==> src/rtl/craps_round_ctrl.sv <==
// Craps round sequencer: conditions the enter button, strobes roll/sp, settles outcomes and keeps the bankroll.
// Optional enter debounce filter is built when CRAPS_DEBOUNCE_EN is defined.
module craps_round_ctrl #(
  parameter int BANK_W    = 8,
  parameter int BANK_INIT = 100,
  parameter int BET       = 10,
  parameter int SETTLE    = 2,
  parameter int DB_CYCLES = 4
) (
  input  logic              i_clk_main,
  input  logic              i_reset,
  input  logic              i_enter,
  input  logic              i_new_game,
  input  logic              i_natural,
  input  logic              i_craps,
  input  logic              i_seven_out,
  input  logic              i_eq,
  output logic              o_roll,
  output logic              o_sp,
  output logic              o_win,
  output logic              o_lose,
  output logic [BANK_W-1:0] o_bankroll,
  output logic              o_game_over,
  output logic [2:0]        o_state_out
);

  localparam int CNT_W = (SETTLE < 2) ? 1 : $clog2(SETTLE + 1);
  localparam logic [BANK_W-1:0] L_BET  = BANK_W'(BET);
  localparam logic [BANK_W-1:0] L_INIT = BANK_W'(BANK_INIT);

  if (SETTLE < 1 || DB_CYCLES < 1) begin : g_bad_cfg
    $error("craps_round_ctrl: SETTLE and DB_CYCLES must be >= 1");
  end

  typedef enum logic [2:0] {
    S_IDLE    = 3'd0,
    S_CO_WAIT = 3'd1,
    S_POINT   = 3'd2,
    S_PT_WAIT = 3'd3,
    S_RESULT  = 3'd4,
    S_OVER    = 3'd5
  } state_t;

  // ---------------- enter conditioning ----------------
  logic r_sync1, r_sync2, r_lvl_d;
  logic w_lvl, w_go;

  always_ff @(posedge i_clk_main or posedge i_reset) begin
    if (i_reset) begin
      r_sync1 <= 1'b0;
      r_sync2 <= 1'b0;
      r_lvl_d <= 1'b0;
    end else begin
      r_sync1 <= i_enter;
      r_sync2 <= r_sync1;
      r_lvl_d <= w_lvl;
    end
  end

`ifdef CRAPS_DEBOUNCE_EN
  localparam int DB_W = (DB_CYCLES < 2) ? 1 : $clog2(DB_CYCLES + 1);
  logic            r_db_lvl;
  logic [DB_W-1:0] r_db_cnt;

  // Filtered level flips only after DB_CYCLES consecutive samples disagree with it.
  always_ff @(posedge i_clk_main or posedge i_reset) begin
    if (i_reset) begin
      r_db_lvl <= 1'b0;
      r_db_cnt <= '0;
    end else if (r_sync2 == r_db_lvl) begin
      r_db_cnt <= '0;
    end else if (r_db_cnt == DB_W'(DB_CYCLES - 1)) begin
      r_db_lvl <= r_sync2;
      r_db_cnt <= '0;
    end else begin
      r_db_cnt <= r_db_cnt + 1'b1;
    end
  end

  assign w_lvl = r_db_lvl;
`else
  assign w_lvl = r_sync2;
`endif

  assign w_go = w_lvl & ~r_lvl_d;

  // ---------------- round FSM ----------------
  state_t             r_state, w_state_nxt;
  logic [CNT_W-1:0]   r_cnt, w_cnt_nxt;
  logic               r_roll, r_sp, r_win, r_lose;
  logic               w_roll_nxt, w_sp_nxt, w_win_nxt, w_lose_nxt;
  logic [BANK_W-1:0]  r_bank, w_bank_nxt;
  logic [BANK_W:0]    w_sum;
  logic [BANK_W-1:0]  w_bank_add, w_bank_sub;
  logic               w_broke, w_expire;

  assign w_sum      = {1'b0, r_bank} + {1'b0, L_BET};
  assign w_bank_add = w_sum[BANK_W] ? '1 : w_sum[BANK_W-1:0];
  assign w_bank_sub = (r_bank >= L_BET) ? (r_bank - L_BET) : '0;
  assign w_broke    = (r_bank < L_BET);
  assign w_expire   = (r_cnt <= CNT_W'(1));

  always_ff @(posedge i_clk_main or posedge i_reset) begin
    if (i_reset) begin
      r_state <= S_IDLE;
      r_cnt   <= '0;
      r_roll  <= 1'b0;
      r_sp    <= 1'b0;
      r_win   <= 1'b0;
      r_lose  <= 1'b0;
      r_bank  <= L_INIT;
    end else begin
      r_state <= w_state_nxt;
      r_cnt   <= w_cnt_nxt;
      r_roll  <= w_roll_nxt;
      r_sp    <= w_sp_nxt;
      r_win   <= w_win_nxt;
      r_lose  <= w_lose_nxt;
      r_bank  <= w_bank_nxt;
    end
  end

  always_comb begin
    w_state_nxt = r_state;
    w_cnt_nxt   = r_cnt;
    w_roll_nxt  = 1'b0;
    w_sp_nxt    = 1'b0;
    w_win_nxt   = r_win;
    w_lose_nxt  = r_lose;
    w_bank_nxt  = r_bank;
    if (i_new_game) begin
      w_state_nxt = S_IDLE;
      w_cnt_nxt   = '0;
      w_win_nxt   = 1'b0;
      w_lose_nxt  = 1'b0;
      w_bank_nxt  = L_INIT;
    end else begin
      case (r_state)
        S_IDLE, S_RESULT: begin
          if (w_go) begin
            if (w_broke) begin
              w_state_nxt = S_OVER;
            end else begin
              w_roll_nxt  = 1'b1;
              w_win_nxt   = 1'b0;
              w_lose_nxt  = 1'b0;
              w_cnt_nxt   = CNT_W'(SETTLE);
              w_state_nxt = S_CO_WAIT;
            end
          end
        end
        S_CO_WAIT: begin
          if (!w_expire) begin
            w_cnt_nxt = r_cnt - 1'b1;
          end else if (i_craps) begin
            w_lose_nxt  = 1'b1;
            w_bank_nxt  = w_bank_sub;
            w_state_nxt = S_RESULT;
          end else if (i_natural) begin
            w_win_nxt   = 1'b1;
            w_bank_nxt  = w_bank_add;
            w_state_nxt = S_RESULT;
          end else begin
            w_sp_nxt    = 1'b1;
            w_state_nxt = S_POINT;
          end
        end
        S_POINT: begin
          if (w_go) begin
            w_roll_nxt  = 1'b1;
            w_cnt_nxt   = CNT_W'(SETTLE);
            w_state_nxt = S_PT_WAIT;
          end
        end
        S_PT_WAIT: begin
          if (!w_expire) begin
            w_cnt_nxt = r_cnt - 1'b1;
          end else if (i_eq) begin
            w_win_nxt   = 1'b1;
            w_bank_nxt  = w_bank_add;
            w_state_nxt = S_RESULT;
          end else if (i_seven_out) begin
            w_lose_nxt  = 1'b1;
            w_bank_nxt  = w_bank_sub;
            w_state_nxt = S_RESULT;
          end else begin
            w_state_nxt = S_POINT;
          end
        end
        S_OVER: w_state_nxt = S_OVER;
        default: w_state_nxt = S_IDLE;
      endcase
    end
  end

  assign o_roll      = r_roll;
  assign o_sp        = r_sp;
  assign o_win       = r_win;
  assign o_lose      = r_lose;
  assign o_bankroll  = r_bank;
  assign o_game_over = w_broke;
  assign o_state_out = r_state;

endmodule

==> config.mk <==
export PLATFORM = asap7
export DESIGN_NAME = craps_round_ctrl
export DESIGN_NICKNAME = d
export VERILOG_FILES = /design/src/rtl/craps_round_ctrl.sv
export SDC_FILE = /design/constraint.sdc
export NUM_CORES = 1
export LEC_CHECK = 0
export BUFFER_PORTS_ARGS = -buffer_cell BUFx3_ASAP7_75t_R
export CORE_MARGIN = 2.5
export CORE_UTILIZATION = 45
export CORNER = BC
export DETAILED_ROUTE_END_ITERATION = 10
export PLACE_DENSITY_LB_ADDON = 0.25
export RECOVER_POWER = 100
export SETUP_SLACK_MARGIN = 30.0
export SLEW_MARGIN = 25
export SYNTH_ARGS = -nofsm -noshare
export SYNTH_HDL_FRONTEND = slang
export SYNTH_SLANG_ARGS = --single-unit
==> constraint.sdc <==
# times in ps, capacitances in fF
create_clock -name i_clk_main -period 240 [get_ports i_clk_main]
set_input_delay 12 -clock i_clk_main [delete_from_list [all_inputs] [get_ports i_clk_main]]
set_output_delay 12 -clock i_clk_main [all_outputs]
set_load 10 [all_outputs]
==> results.sh <==
export IMPL_run_status="finished clean"
export IMPL_cts_sinks=20
export IMPL_layout_commonest_cell="BUFx2"
export IMPL_dr_total_vias=1939
export IMPL_synth_area_top_cells="DFFASRHQNx1, AO21x1, INVx1, NOR2x1, OA21x2"
export IMPL_cts_htree_levels=1
export IMPL_clockBufferDepth=2
export IMPL_grt_use_m4=0.0134
export IMPL_drtAntennaViolNets=0
export IMPL_hpwlAfterDp_um=413
export IMPL_power_density_nw_per_um2=18900
export IMPL_drt_first_pass_iters=4
export IMPL_r2r_start="o_bankroll[3]"
export IMPL_pwr_share_clk=0.116
export IMPL_vias_per_cell=6.76
export IMPL_crit_required_ps=266
export IMPL_cellLeakagePower_nw=15.5
export IMPL_drc_errors=0
export IMPL_cp_end_kind="flip-flop"
export IMPL_holdCritPathClass="primary input to async pin"
export IMPL_die_y_um=12.4
export IMPL_grt_pass1_wl_um=866
export IMPL_route_final_wire_length_um=541
export IMPL_critPathMaxFanout=6
export IMPL_synth_compound_area_share=0.314
export IMPL_finalHoldViolCount=0
export IMPL_ys_warnings_count=1
export IMPL_rr_endpoint="o_bankroll[3]"
export IMPL_grt_pass1_vias=1722
export IMPL_cap_violations=0
export IMPL_netSwitchingPower_uw=266
export IMPL_place_gp_congestion=0.559
export IMPL_synth_largest_area_cell="DFFASRHQNx1"
export IMPL_cts_resized=0
export IMPL_p_int_uw=279
export IMPL_seq_area_um2=7.58
export IMPL_r2r_slack_ps=27
export IMPL_boundaryPins=24
export IMPL_port_buffers=23
export IMPL_synthAdderAreaFrac=0
export IMPL_syn_inst=184
export IMPL_worst_setup_path_start_kind="flip-flop"
export IMPL_grt_ovfl_total=0
export IMPL_fillers=303
export IMPL_m3_usage=0.0904
export IMPL_path_clk_slew_ps=30
export IMPL_insertion_delay_ps=36
export IMPL_whs_ps=2.29
export IMPL_grt_max_degree=21
export IMPL_max_freq_ghz=4.70
export IMPL_arrival_ps=239
export IMPL_ff2ff_path_depth=6
export IMPL_synth_xor_area_frac=0.0138
export IMPL_grtUsagem2=0.0927
export IMPL_comb_power_share=0.597
export IMPL_drt_first_iter_violations=86
export IMPL_post_place_ws_ps=37.7
export IMPL_synthesis_area_um2=24.4
export IMPL_dieWidth_um=12.4
export IMPL_numCtsBuffers=3
export IMPL_synth_cell_types=40
export IMPL_dpl_cell_area_um2=28.0
export IMPL_routedWlPerCell_um=1.89
export IMPL_peakVddDrop_uv=3890
export IMPL_cts_tree="built"
export IMPL_pwr_share_seq=0.287
export IMPL_start_util=0.476
export IMPL_area_delta_synth_final_pct=18.5
export IMPL_diodes=0
export IMPL_multi_input_area_um2=14.0
export IMPL_setup_tns_ps=0
export IMPL_coreArea_um2=51.2
export IMPL_synth_comb_area_leader="compound AO/OA/AOI/OAI gates"
export IMPL_synth_simple_area_share=0.248
export IMPL_synth_seq_cells=20
export IMPL_min_period_over_period=0.886
export IMPL_switching_share=0.489
export IMPL_avgSynthCellArea_um2=0.132
export IMPL_track_usage=0.0426
export IMPL_relSlewSlack=0.584
export IMPL_crit_type="flip-flop to flip-flop"
export IMPL_seq_area_frac_synth=0.311
export IMPL_tightestPinTransition_ps=133
export IMPL_fin_area_um2=28.9
export IMPL_startpoint="o_bankroll[3]"
export IMPL_rsz0062_at_grt="no"
export IMPL_die_area_um2=153
export IMPL_cts_root_buffer="BUFx2"
export IMPL_skew_ps=3.84
export IMPL_finalPower_uw=545
export IMPL_post_route_min_period_ps=213
export IMPL_drive_above_1_share=0.383
export IMPL_synth_top_cell_area_share=0.311
export IMPL_placementRows=26
export IMPL_final_cell_mix="BUFx2, INVx1, DFFASRHQNx1, TIEHIx1, BUFx3"
export IMPL_busiest_layer="M2"
export IMPL_finalSetupViolCount=0
export IMPL_fin_nets=244
export IMPL_finalMaxSlewViolations=0
export IMPL_setup_slack_ps=27.4
## cell type report
type | count | area share
clock buffer | 3 | 0.00757
timing repair buffer | 41 | 0.117
sequential | 20 | 0.262
tie | 20 | 0.0303
clock inverter | 1 | 0.00252
inverter | 26 | 0.0439
tap | 52 | 0.0525
multi-input combinational | 124 | 0.484
## critical path: stages (launching register included)
cell and delay [ps]:
DFFASRHQNx1 59, AO21x1 39, NAND2x2 25, INVx5 8, OR5x1 31, OA211x2 28
AOI21x1 9
## routing by layer
layer	wire [um]	share of wire
M2	197	0.36
M3	280	0.52
M4	49	0.091
M5	14	0.026
M6	0	0
M7	0	0
## Yosys cell counts, drive strengths merged
cell	count
AND4	7
OAI22	2
OR4	7
OR2	5
OA21	9
AND5	2
AO21	15
AO211	2
DFFASRHQN	20
OR3	8
XNOR2	2
OAI21	3
INV	26
AOI211	2
AO32	1
AOI21	5
AOI22	4
TIEHI	1
NAND3	1
OR5	5
OA22	5
OA31	3
OA211	7
AND3	7
AO31	2
NAND2	4
AND2	5
BUF	13
NOR2	11
## sequential cells by signal (all words and copies together) (netlist names)
signal / cells
o_bankroll: 8
o_state_out: 3
r_cnt: 2
o_lose: 1
o_roll: 1
o_sp: 1
o_win: 1
r_lvl_d: 1
r_sync1: 1
r_sync2: 1
## through the flow
stage	utilization	cells
after floorplan	-	203
after CTS	0.559	281
after global placement	0.548	273
after detailed placement	0.548	273
final	0.565	287
after global routing	0.565	287
## how the worst max path moves through the flow
stage | end | slack [ps]
after floorplan | o_bankroll[3] | 42
after global placement | o_win | 39
after detailed placement | o_bankroll[2] | 38
after CTS | o_win | 32
after global routing | o_bankroll[4] | 22
final | o_bankroll[3] | 27
## cells by family (layout without fill, tap and decap cells)
kind of cell           Yosys count  count (layout)
flip-flops                      20              20
AO/OA/AOI/OAI                   60              60
XOR/XNOR                         2               2
buffers and inverters           39              71
other                            1              20
AND/OR/NAND/NOR                 62              62
## power groups by stage
stage          logic, mW  clock network [mW]  registers (mW)
5_1_grt            0.338              0.0684           0.158
4_1_cts            0.317              0.0645           0.163
6_report           0.326              0.0631           0.156
2_1_floorplan      0.280                   0           0.153
3_5_place_dp       0.314                   0           0.166
3_3_place_gp       0.314                   0           0.165
## repair_timing
item / in CTS / in global routing
setup buffers: 0 / 6
hold buffers: 4 / 0
endpoints found under the setup margin: 0 / 4
hold endpoints to repair: 3 / 0
(Power assumes the default switching activity.)
